$ cat config.mk
export PLATFORM = ihp-sg13g2
export DESIGN_NAME = plb_cache
export DESIGN_NICKNAME = d
export VERILOG_FILES = /design/src/rtl/mpt_pkg.sv /design/src/rtl/plb_cache_replacement.sv /design/src/rtl/plb_cache.sv
export SDC_FILE = /design/constraint.sdc
export NUM_CORES = 1
export LEC_CHECK = 0
export BUFFER_PORTS_ARGS = -buffer_cell sg13g2_buf_2
export CAP_MARGIN = 30
export CORE_MARGIN = 18
export CORE_UTILIZATION = 60
export CTS_CLUSTER_SIZE = 5
export DETAILED_ROUTE_END_ITERATION = 10
export PLACE_DENSITY = 0.82
export SLEW_MARGIN = 25
export SYNTH_ARGS = -nofsm -noshare
export SYNTH_HDL_FRONTEND = slang
export SYNTH_SLANG_ARGS = --single-unit
$ cat constraint.sdc
create_clock -name clk_i -period 2.7 [get_ports clk_i]
set_input_delay 0.81 -clock clk_i [delete_from_list [all_inputs] [get_ports clk_i]]
set_output_delay 0.81 -clock clk_i [all_outputs]
set_load 0.02 [all_outputs]
$ cat src/rtl/mpt_pkg.sv
// Shared MPT walker types: PLB lookup request, access-type encoding and PLB entry layout.
package mpt_pkg;

  localparam int unsigned SDID_WIDTH = 6;
  localparam int unsigned SPA_WIDTH  = 34;

  typedef enum logic [1:0] {
    ACCESS_READ  = 2'd0,
    ACCESS_WRITE = 2'd1,
    ACCESS_EXEC  = 2'd2
  } access_type_e;

  typedef struct packed {
    logic [SDID_WIDTH-1:0] sdid;
    logic [SPA_WIDTH-1:0]  spa;
    access_type_e          access_type;
  } plb_lookup_req_t;

  localparam int unsigned PLB_PERM_R     = 0;
  localparam int unsigned PLB_PERM_W     = 1;
  localparam int unsigned PLB_PERM_X     = 2;
  localparam int unsigned PLB_PERM_WIDTH = 3;

  // Page number is held at full SPA width so any page offset fits without truncation.
  typedef struct packed {
    logic [SDID_WIDTH-1:0] sdid;
    logic [SPA_WIDTH-1:0]  page;
  } plb_tag_t;

  typedef struct packed {
    logic                      valid;
    plb_tag_t                  tag;
    logic [PLB_PERM_WIDTH-1:0] perm;
  } plb_entry_t;

  function automatic plb_tag_t plb_make_tag(input plb_lookup_req_t req,
                                            input int unsigned page_offset);
    plb_tag_t tag;
    tag.sdid = req.sdid;
    tag.page = req.spa >> page_offset;
    return tag;
  endfunction

endpackage

$ cat src/rtl/plb_cache_replacement.sv
// PLB insert slot selection: lowest free entry first, otherwise a round-robin victim.
module plb_replacement #(
  parameter int unsigned NUM_ENTRIES = 8,
  localparam int unsigned IDX_W = $clog2(NUM_ENTRIES)
) (
  input  logic                   clk_i,
  input  logic                   rst_ni,
  input  logic [NUM_ENTRIES-1:0] valid_i,
  input  logic                   alloc_i,
  output logic [IDX_W-1:0]       idx_c
);

  logic [IDX_W-1:0] victim_q;
  logic [IDX_W-1:0] free_idx;
  logic             free_found;

  // Scan downward so the last assignment wins with the lowest free index.
  always_comb begin
    free_found = 1'b0;
    free_idx   = '0;
    for (int i = NUM_ENTRIES - 1; i >= 0; i--) begin
      if (!valid_i[i]) begin
        free_found = 1'b1;
        free_idx   = IDX_W'(i);
      end
    end
  end

  assign idx_c = free_found ? free_idx : victim_q;

  // Victim only advances when it was actually consumed; wraps naturally (power of two).
  always_ff @(posedge clk_i or negedge rst_ni) begin
    if (!rst_ni) begin
      victim_q <= '0;
    end else if (alloc_i && !free_found) begin
      victim_q <= victim_q + IDX_W'(1);
    end
  end

endmodule

$ cat src/rtl/plb_cache.sv
// Permission Lookaside Buffer: fully associative {SDID, page} -> R/W/X store on a MEM slave port.
module plb_cache
  import mpt_pkg::*;
#(
  parameter int unsigned NUM_ENTRIES       = 8,
  parameter int unsigned PAGE_OFFSET_WIDTH = 12,
  localparam int unsigned PLB_REQ_WIDTH    = $bits(plb_lookup_req_t)
) (
  input  logic                     clk_i,
  input  logic                     rst_ni,
  input  logic                     plb_cache_mem_req,
  output logic                     plb_cache_mem_gnt,
  input  logic                     plb_cache_mem_we,
  input  logic [PLB_REQ_WIDTH-1:0] plb_cache_mem_addr,
  input  logic [PLB_REQ_WIDTH-1:0] plb_cache_mem_wdata,
  output logic                     plb_cache_mem_valid,
  output logic [PLB_REQ_WIDTH-1:0] plb_cache_mem_data,
  input  logic                     plb_flush_all_i,
  input  logic                     plb_flush_sdid_i,
  input  logic [SDID_WIDTH-1:0]    plb_flush_sdid_val_i
);

  localparam int unsigned IDX_W = $clog2(NUM_ENTRIES);

  plb_entry_t                entries_q [NUM_ENTRIES];
  plb_lookup_req_t           req;
  plb_tag_t                  req_tag;
  logic [NUM_ENTRIES-1:0]    valid_vec;
  logic                      match_any;
  logic [IDX_W-1:0]          match_idx;
  logic                      hit_c;
  logic [PLB_PERM_WIDTH-1:0] need_perm;
  logic [IDX_W-1:0]          repl_idx;
  logic [IDX_W-1:0]          write_idx;
  logic                      lookup_fire;
  logic                      insert_fire;
  logic                      rsp_valid_q;
  logic                      rsp_hit_q;
  logic                      unused_wdata;

  assign req     = plb_lookup_req_t'(plb_cache_mem_addr);
  assign req_tag = plb_make_tag(req, PAGE_OFFSET_WIDTH);

  assign plb_cache_mem_gnt = plb_cache_mem_req && !plb_flush_all_i && !plb_flush_sdid_i;
  assign lookup_fire       = plb_cache_mem_gnt && !plb_cache_mem_we;
  assign insert_fire       = plb_cache_mem_gnt && plb_cache_mem_we;

  assign unused_wdata = ^plb_cache_mem_wdata[PLB_REQ_WIDTH-1:PLB_PERM_WIDTH];

  // Permission bit demanded by the access type; unknown encodings demand nothing and miss.
  always_comb begin
    need_perm = '0;
    case (req.access_type)
      ACCESS_READ:  need_perm[PLB_PERM_R] = 1'b1;
      ACCESS_WRITE: need_perm[PLB_PERM_W] = 1'b1;
      ACCESS_EXEC:  need_perm[PLB_PERM_X] = 1'b1;
      default:      need_perm = '0;
    endcase
  end

  // Tag compare across all entries; a tag match without the permission is still a miss.
  always_comb begin
    valid_vec = '0;
    match_any = 1'b0;
    match_idx = '0;
    hit_c     = 1'b0;
    for (int unsigned i = 0; i < NUM_ENTRIES; i++) begin
      valid_vec[i] = entries_q[i].valid;
      if (entries_q[i].valid && (entries_q[i].tag == req_tag)) begin
        match_any = 1'b1;
        match_idx = IDX_W'(i);
        if (|(entries_q[i].perm & need_perm)) begin
          hit_c = 1'b1;
        end
      end
    end
  end

  plb_replacement #(
    .NUM_ENTRIES(NUM_ENTRIES)
  ) u_replacement (
    .clk_i   (clk_i),
    .rst_ni  (rst_ni),
    .valid_i (valid_vec),
    .alloc_i (insert_fire && !match_any),
    .idx_c   (repl_idx)
  );

  assign write_idx = match_any ? match_idx : repl_idx;

  // Flushes never coincide with an insert because they drop the grant.
  always_ff @(posedge clk_i or negedge rst_ni) begin
    if (!rst_ni) begin
      for (int unsigned i = 0; i < NUM_ENTRIES; i++) begin
        entries_q[i] <= '0;
      end
    end else if (plb_flush_all_i) begin
      for (int unsigned i = 0; i < NUM_ENTRIES; i++) begin
        entries_q[i].valid <= 1'b0;
      end
    end else if (plb_flush_sdid_i) begin
      for (int unsigned i = 0; i < NUM_ENTRIES; i++) begin
        if (entries_q[i].tag.sdid == plb_flush_sdid_val_i) begin
          entries_q[i].valid <= 1'b0;
        end
      end
    end else if (insert_fire) begin
      entries_q[write_idx].valid <= 1'b1;
      entries_q[write_idx].tag   <= req_tag;
      entries_q[write_idx].perm  <= plb_cache_mem_wdata[PLB_PERM_WIDTH-1:0];
    end
  end

  // Every grant yields exactly one response next cycle; inserts answer with zero.
  always_ff @(posedge clk_i or negedge rst_ni) begin
    if (!rst_ni) begin
      rsp_valid_q <= 1'b0;
      rsp_hit_q   <= 1'b0;
    end else begin
      rsp_valid_q <= plb_cache_mem_gnt;
      rsp_hit_q   <= lookup_fire && hit_c;
    end
  end

  assign plb_cache_mem_valid = rsp_valid_q;
  assign plb_cache_mem_data  = PLB_REQ_WIDTH'(rsp_hit_q);

endmodule

==> qor.txt, run 1 <==
min-delay src: u_replacement.victim_q[0]
Seq/Total Area, Yosys: 0.486
area growth from synthesis to layout: 18.8%
Hold Crit Class: reg2reg
Die Y: 245 um
Syn Area/Cell: 21.3 um^2
Worst-Margin Slew: 0.339 ns
DRT Wirelength: 57,200 um
Slew Viols, Final: 0
H-Tree Depth: 3
later-pin clock latency in the skew report: 0.33 ns
vias in the first global route: 11,000
Distinct cells, synth: 32
PD cells: 351 nW/um^2
Worst slew margin: 0.865
Peak Freq: 0.376 GHz
Crit. End Element: register
Synth top cells by count: 261 x dfrbpq_1, 248 x mux2_1, 236 x xnor2_1
synthesized flop and latch total: 261
gr usage total: 0.124
Die X: 245 um
CTS tree: built
antenna viol nets, final: 0
first-pass GRT wire length: 84,700 um
largest net degree at the start of global routing: 9
RSZ-0062 raised after global routing: no
vias after detailed routing: 10,500
post-DR wirelength/cell: 36.7 um
outcome: complete, no violations
fillers: 1,679
final setup violation count: 0
# Taps: 0
top-count cell post-synth: dfrbpq_1
predominant post-synthesis flop cell: dfrbpq_1
clock skew: 0.0124 ns
root buf cell: buf_8
yosys synthesis warning count: 1
RR Startpoint: entries_q[174]
dpl cell area: 28,500 um^2
cells after synthesis: 1,236
number of CTS-inserted buffers: 62
final setup margin: 0.0386 ns
Critical Path Fanout Max: 8
initial core utilization: 0.607
row count: 55
full die area: 60,300 um^2
max-fanout violation count: 0
Worst-path clk slew: 0.02 ns
period utilization: 0.986
area leader, netlist: dfrbpq_1
critical path class: in2reg
hpwl dp: 44,200 um
n_diodes: 0
max_cap viols: 0
post-synth design cell area: 26,300 um^2
GRT overflow: 0
vias per cell: 6.75
Final Util: 0.721
Layout Nets: 1,651
post-synth top area share: 0.486
peak supply drop: 4.92 mV
drt drc: 0
Critical Path AT: 2.86 ns
leakage: 1050 nW
Place WS: -0.254 ns
Final Wtd Congestion: 0.621
ratio of cells with drive above 1 in the final layout: 0.158
drt first pass iters: 5
# IOs: 140
Worst setup SP type: primary input
worst-case clock buffer depth: 3
Iter 0 DRT Violations: 818
Critical path origin: plb_cache_mem_addr[15]
core area: 43,400 um^2
Port Buffers: 47
CTS Sinks: 261
cts hold-fix bufs: 0
Worst EP required: 2.90 ns
top cells by area, synth: dfrbpq_1 49%, mux2_1 17%, xnor2_1 13%, nand4_1 3.9%, buf_8 3.7%
post-route cell area: 31,300 um^2
Final min period: 2.66 ns
initial antenna violation count: 0
final hold violation count: 0
total power: 0.0110 W
[routing by layer]
metal	GRT usage	wire length, um
Metal5	0	64
Metal3	0.200	25900
Metal2	0.297	27500
Metal4	0.00898	3660
[cells by family (layout without fill, tap and decap cells)]
logic type	after synthesis	in the layout	synth area share
other	1	41	0.000276
AOI/OAI and AO/OA	49	49	0.0187
and+or+nand+nor	240	240	0.0952
xor gates and xnor gates	279	279	0.154
muxes	248	248	0.171
DFF	261	261	0.486
buffers and inverters	158	440	0.0756
[cell usage in the layout (no fill, tap or decap), types with 29 or more instances in the layout]
cell | netlist | final
buf_16 | 0 | 60
xor2_1 | 43 | 43
buf_1 | 63 | 195
dfrbpq_1 | 261 | 261
buf_2 | 25 | 103
xnor2_1 | 236 | 236
buf_8 | 41 | 53
tielo | 1 | 41
nor4_1 | 36 | 36
nand4_1 | 94 | 94
nand2_1 | 29 | 29
mux2_1 | 248 | 248
[sequential cells by signal, indices dropped and copies added, names as in the netlist]
name	count
u_replacement.victim_q	3
rsp_hit_q	1
plb_cache_mem_valid	1
entries_q	256
[power by group]
part	switching [W]	internal, W
Combinational	0.000452	0.000344
Clock	0.00136	0.00325
Sequential	0.0000932	0.00546
Total	0.00190	0.00906
[worst max-delay path, cell delays in order]
cell,delay [ns]
buf_2,0.12
buf_2,0.14
xnor2_1,0.13
nand4_1,0.16
nor4_2,0.20
nand2_1,0.10
a221oi_1,0.31
a21oi_2,0.18
o21ai_1,0.26
buf_8,0.17
buf_2,0.11
mux2_1,0.17
[stage by stage]
step                setup TNS, ns  hold WS [ns]  instances
finish                          0         0.297       1558
global route                    0         0.305       1558
CTS                             0         0.296       1557
detailed placement         -41.27         0.289       1490
global placement           -26.86         0.286       1490
floorplan                       0         0.262       1276
[layout make-up]
class | instances | area (um^2) | share of cell area
tie | 41 | 298 | 0.00951
timing repair buffer | 364 | 3820 | 0.122
sequential | 261 | 12800 | 0.409
inverter | 9 | 49.0 | 0.00157
clock buffer | 66 | 2780 | 0.0887
clock inverter | 1 | 5.44 | 0.000174
multi-input combinational | 816 | 11500 | 0.369
[worst paths after layout]
kind	endpoint	slack (ns)	cells after the start
setup / recovery	entries_q[195]	0.04	12
min in group asynchronous	entries_q[324]	0.73	1
max in group asynchronous	entries_q[135]	1.25	4
setup reg to reg	entries_q[195]	0.40	10
hold reg to reg	u_replacement.victim_q[0]	0.30	1
hold / removal	u_replacement.victim_q[0]	0.30	1
[what timing repair did]
action,in CTS,in global routing
gates resized for setup,0,0
setup buffers,0,1
endpoints found under the setup margin,0,29
Note: power is estimated with default switching activity, not from simulation.
==> run 2, diff against run 1 <==
RECOVER_POWER = 25   (was unset)
==> qor.txt, run 2 (same netlist as run 1, synthesis figures left out) <==
PD cells: 351 nW/um^2 (about the same)
area growth from synthesis to layout: 18.7% (about the same)
cts hold-fix bufs: 0 (unchanged)
first-pass GRT wire length: 84,700 um (unchanged)
leakage: 1050 nW (about the same)
Worst slew margin: 0.865 (about the same)
Worst EP required: 2.91 ns (about the same)
Slew Viols, Final: 0 (unchanged)
Hold Crit Class: reg2reg
H-Tree Depth: 3 (unchanged)
max FFs per register: 256 (unchanged)
Die Y: 245 um (unchanged)
largest reg by FF count: entries_q
row count: 55 (unchanged)
final setup violation count: 0 (unchanged)
core area: 43,400 um^2 (unchanged)
Metal3 WL: 25,800 um (-0.44%)
post-DR wirelength/cell: 36.7 um (about the same)
max-fanout violation count: 0 (unchanged)
Post-Route Setup TNS: 0 ns (unchanged)
commonest non-fill, non-tap cell in the layout: dfrbpq_1
# Taps: 0 (unchanged)
Port Buffers: 47 (unchanged)
ratio of cells with drive above 1 in the final layout: 0.155 (-0.00257)
n_diodes: 0 (unchanged)
vias after detailed routing: 10,500 (+0.067%)
post_cts resized: 0 (unchanged)
drt first pass iters: 5 (unchanged)
most frequent cells in the layout: 261 x dfrbpq_1, 248 x mux2_1, 236 x xnor2_1, 199 x buf_1, 100 x buf_2
final hold violation count: 0 (unchanged)
Layout Nets: 1,651 (unchanged)
full die area: 60,300 um^2 (unchanged)
hpwl dp: 44,200 um (unchanged)
WL Metal2: 27,700 um (+0.45%)
antenna viol nets, final: 0 (unchanged)
gr usage total: 0.124 (unchanged)
DRT Wirelength: 57,200 um (about the same)
Final min period: 2.66 ns (+0.00347 ns)
fillers: 1,681 (+0.12%)
Critical Path Fanout Max: 8 (unchanged)
Post-Place Cells: 1,490 (unchanged)
worst-case clock buffer depth: 3 (unchanged)
peak supply drop: 4.92 mV (-0.11%)
Worst setup SP type: primary input
Peak Freq: 0.375 GHz (-0.13%)
critical path class: in2reg
Metal4 routed WL: 3570 um (-2.6%)
vias per cell: 6.76 (about the same)
largest net degree at the start of global routing: 9 (unchanged)
Final Wtd Congestion: 0.621 (unchanged)
Worst-Margin Slew: 0.338 ns (-0.00110 ns)
outcome: complete, no violations
CTS Sinks: 261 (unchanged)
max_cap viols: 0 (unchanged)
vias in the first global route: 11,000 (unchanged)
Iter 0 DRT Violations: 824 (+0.73%)
number of CTS-inserted buffers: 62 (unchanged)
later-pin clock latency in the skew report: 0.33 ns (about the same)
Layout Cells excl Fill: 1,558 (unchanged)
CTS tree: built
Die X: 245 um (unchanged)
Critical Path AT: 2.87 ns (about the same)
initial antenna violation count: 0 (unchanged)
period utilization: 0.987 (+0.00129)
root buf cell: buf_8
initial core utilization: 0.607 (unchanged)
GRT overflow: 0 (unchanged)
RSZ-0062 raised after global routing: no
# IOs: 140 (unchanged)
Top Registers: entries_q x256, u_replacement.victim_q x3
Worst-path clk slew: 0.02 ns (about the same)
drt drc: 0 (unchanged)
clock skew: 0.0115 ns (-0.000917 ns)
Crit. End Element: register
[run 2: cell types whose count changed in the layout (fill, tap and decap cells not counted)]
cell | before | now
buf_1 | 195 | 199
buf_8 | 53 | 52
buf_2 | 103 | 100
[run 2: worst paths after layout]
path | start | to | slack [ns] | cells after the start
hold reg to reg | u_replacement.victim_q[0] | u_replacement.victim_q[0] | 0.30 | 1
min in group asynchronous | rst_ni | entries_q[324] | 0.79 | 1
hold / removal | u_replacement.victim_q[0] | u_replacement.victim_q[0] | 0.30 | 1
setup / recovery | plb_cache_mem_addr[15] | entries_q[195] | 0.04 | 12
setup reg to reg | entries_q[174] | entries_q[195] | 0.39 | 10
max in group asynchronous | rst_ni | entries_q[345] | 1.04 | 4
[run 2: final cells by class]
type	count	area [um^2]	area share
Sequential cell	261	12800	0.409
Clock inverter	1	5.44	0.000174
Multi-Input combinational cell	816	11500	0.369
Tie cell	41	298	0.00952
Inverter	9	49.0	0.00157
Clock buffer	66	2780	0.0888
Timing Repair Buffer	364	3800	0.122
[run 2: repair_timing]
| action | 4_1_cts | 5_1_grt |
|---|---|---|
| setup buffers | 0 | 1 |
| hold endpoints to repair | 0 | 0 |
| endpoints found under the setup margin | 0 | 29 |
[run 2: where the power goes]
part           total [W]  internal (W)  switching [W]
clock network    0.00462       0.00325        0.00136
logic           0.000794      0.000342       0.000451
registers        0.00556       0.00546      0.0000929
total             0.0110       0.00906        0.00191
[run 2: critical path: stages]
cell and delay (ns):
buf_2 0.12, buf_2 0.14, xnor2_1 0.13, nand4_1 0.16, nor4_2 0.20, nand2_1 0.10
a221oi_1 0.31, a21oi_2 0.18, o21ai_1 0.26, buf_8 0.17, buf_2 0.11, mux2_1 0.17
[run 2: metrics by stage]
stage	setup slack (ns)	util	power [W]	area [um^2]	hold WS, ns
floorplan	0.300	-	0.00606	26600	0.262
global placement	-0.187	0.656	0.00633	28500	0.286
detailed placement	-0.254	0.656	0.00636	28500	0.289
CTS	0.0696	0.720	0.0109	31300	0.296
global route	0.00212	0.720	0.0112	31300	0.305
finish	0.0351	0.720	0.0110	31300	0.297
[run 2: layer usage]
layer | track usage | vias to the layer above | part of all wire
Metal3 | 0.200 | 470 | 0.45
Metal4 | 0.00898 | 15 | 0.062
Metal5 | 0 | - | 0.0030
Metal1 | - | 5105 | -
Metal2 | 0.297 | 4938 | 0.48
==> run 3, diff against run 2 <==
CORE_UTILIZATION = 54   (was 60)
PLACE_DENSITY = 0.77   (was 0.82)
clock period = 2.45 ns   (was 2.7 ns; I/O delays follow)
==> qor.txt, run 3 (same netlist as run 1, synthesis figures left out) <==
outcome: complete, but fails checks
failing checks: negative setup slack
largest net degree at the start of global routing: 9 (unchanged)
Critical Path AT: 2.67 ns (-0.20 ns)
worst-case clock buffer depth: 3 (unchanged)
root buf cell: buf_8
final setup margin: -0.0122 ns (-0.0473 ns)
full die area: 66,000 um^2 (+9.4%)
post-DR wirelength/cell: 36.1 um (-1.6%)
Die Y: 257 um (+4.6%)
final hold violation count: 0 (unchanged)
H-Tree Depth: 3 (unchanged)
clock skew: 0.00725 ns (-0.00428 ns)
GRT overflow: 0 (unchanged)
area growth from synthesis to layout: 24.4%
Slowest Stage Delay on Critical Path: 0.22 ns (-0.09 ns)
largest reg by FF count: entries_q
Final Wtd Congestion: 0.508 (-18%)
CP Cell Sequence: buf_2 -> buf_2 -> xnor2_1 -> nand4_1 -> nor4_2 -> a22oi_1 -> buf_2 -> a221oi_1 -> nor3_2 -> o21ai_1 -> buf_8 -> buf_2 -> mux2_1
Die X: 257 um (+4.6%)
leakage: 1280 nW (+22%)
gr usage total: 0.118 (-0.00574)
PD cells: 372 nW/um^2 (+6.1%)
Critical Path Fanout Max: 8 (unchanged)
Worst EP required: 2.66 ns (-0.25 ns)
number of CTS-inserted buffers: 62 (unchanged)
Crit path top cell by count: buf_2
most frequent cells in the layout: 275 x buf_1, 261 x dfrbpq_1, 248 x mux2_1, 236 x xnor2_1, 108 x buf_2
Port Buffers: 47 (unchanged)
hpwl dp: 46,000 um (+4.2%)
worst path bufs/invs: 5 (+1)
final setup violation count: 5 (+5)
later-pin clock latency in the skew report: 0.33 ns (about the same)
Crit. End Element: register
first-pass GRT wire length: 87,700 um (+3.6%)
period utilization: 1.00
cts hold-fix bufs: 0 (unchanged)
Worst-Margin Slew: 0.359 ns (+0.0214 ns)
core area: 48,300 um^2 (+11%)
vias after detailed routing: 11,200 (+6.1%)
# Taps: 0 (unchanged)
Top Registers: entries_q x256, u_replacement.victim_q x3
commonest non-fill, non-tap cell in the layout: buf_1
Worst setup SP type: primary input
Crit path max-delay family: buffers and inverters
ratio of cells with drive above 1 in the final layout: 0.176 (+0.0203)
Slew Viols, Final: 0 (unchanged)
drt drc: 0 (unchanged)
Critical Path Slowest Stage Cell: nor4_2
CTS tree: built
CTS Sinks: 261 (unchanged)
Final Util: 0.678 (-0.0422)
vias per cell: 6.69 (-0.93%)
initial core utilization: 0.545 (-0.0615)
Iter 0 DRT Violations: 751 (-8.9%)
peak supply drop: 7.00 mV (+42%)
initial antenna violation count: 0 (unchanged)
Peak Freq: 0.406 GHz
n_diodes: 0 (unchanged)
row count: 58 (+5.5%)
vias in the first global route: 11,200 (+2.2%)
antenna viol nets, final: 0 (unchanged)
Layout Nets: 1,761 (+6.7%)
critical path class: in2reg
max-fanout violation count: 0 (unchanged)
# IOs: 140 (unchanged)
Hold Crit Class: reg2reg
DRT Wirelength: 60,300 um (+5.4%)
max_cap viols: 0 (unchanged)
Worst slew margin: 0.857 (-0.00854)
max FFs per register: 256 (unchanged)
drt first pass iters: 4 (-1)
total power: 0.0122 W (+11%)
Worst-path clk slew: 0.02 ns (about the same)
Final min period: 2.46 ns
-- run 3: cell count changes in the layout (fill, tap and decap cells not counted), sizes merged --
| cell | delta |
|---|---|
| buf | +110 |
-- run 3: through the flow --
| stage | cell area [um^2] | setup TNS, ns | hold WS (ns) | std cells | worst slack, ns |
|---|---|---|---|---|---|
| 2_1_floorplan | 26600 | 0 | 0.262 | 1276 | 0.125 |
| 3_3_place_gp | 29400 | -58.46 | 0.280 | 1577 | -0.296 |
| 3_5_place_dp | 29400 | -74.89 | 0.290 | 1577 | -0.359 |
| 4_1_cts | 32200 | 0 | 0.300 | 1646 | 0.000177 |
| 5_1_grt | 32700 | -2.79 | 0.316 | 1668 | -0.0550 |
| 6_report | 32700 | -0.0312 | 0.306 | 1668 | -0.0122 |
-- run 3: worst reg2reg max path: cells and delay by family, from the launching register on --
kind / cells / stage delay (ns)
XOR/XNOR: 1 / 0.15
flip-flops: 1 / 0.22
AO/OA/AOI/OAI: 4 / 0.57
buffers and inverters: 3 / 0.39
AND/OR/NAND/NOR: 2 / 0.48
multiplexers: 1 / 0.16
-- run 3: area by class of cell --
class	instances	area, um^2
flip-flops and latches	261	12800
repair buffers	474	5120
inverters	9	49.0
fillers	2007	15600
clock inverters	1	5.44
tie cells	41	298
multi-input cells	816	11700
clock buffers	66	2780
-- run 3: path summary, 6_finish.rpt --
path / start / end / slack [ns] / cells after the start
min in group asynchronous: rst_ni / entries_q[235] / 0.81 / 1
max in group asynchronous: rst_ni / entries_q[215] / 0.77 / 4
setup / recovery: plb_cache_mem_addr[21] / entries_q[187] / -0.01 / 13
hold / removal: u_replacement.victim_q[1] / u_replacement.victim_q[1] / 0.31 / 1
setup reg to reg: entries_q[262] / entries_q[187] / 0.34 / 11
hold reg to reg: u_replacement.victim_q[1] / u_replacement.victim_q[1] / 0.31 / 1
-- run 3: repair_timing --
action,in CTS,in global routing
pin swaps,4,45
setup endpoints to repair,234,239
setup buffers,2,22
resized for setup,2,53
-- run 3: where the power goes --
part	switching (W)	internal, W
Clock	0.00152	0.00359
Sequential	0.0000984	0.00602
Combinational	0.000531	0.000441
Total	0.00215	0.0100
-- run 3: layer usage --
metal | track usage | routed length, um | vias up
Metal5 | 0 | 65 | -
Metal2 | 0.286 | 30200 | 5303
Metal4 | 0.00731 | 3370 | 8
Metal3 | 0.188 | 26600 | 508
Metal1 | - | - | 5348
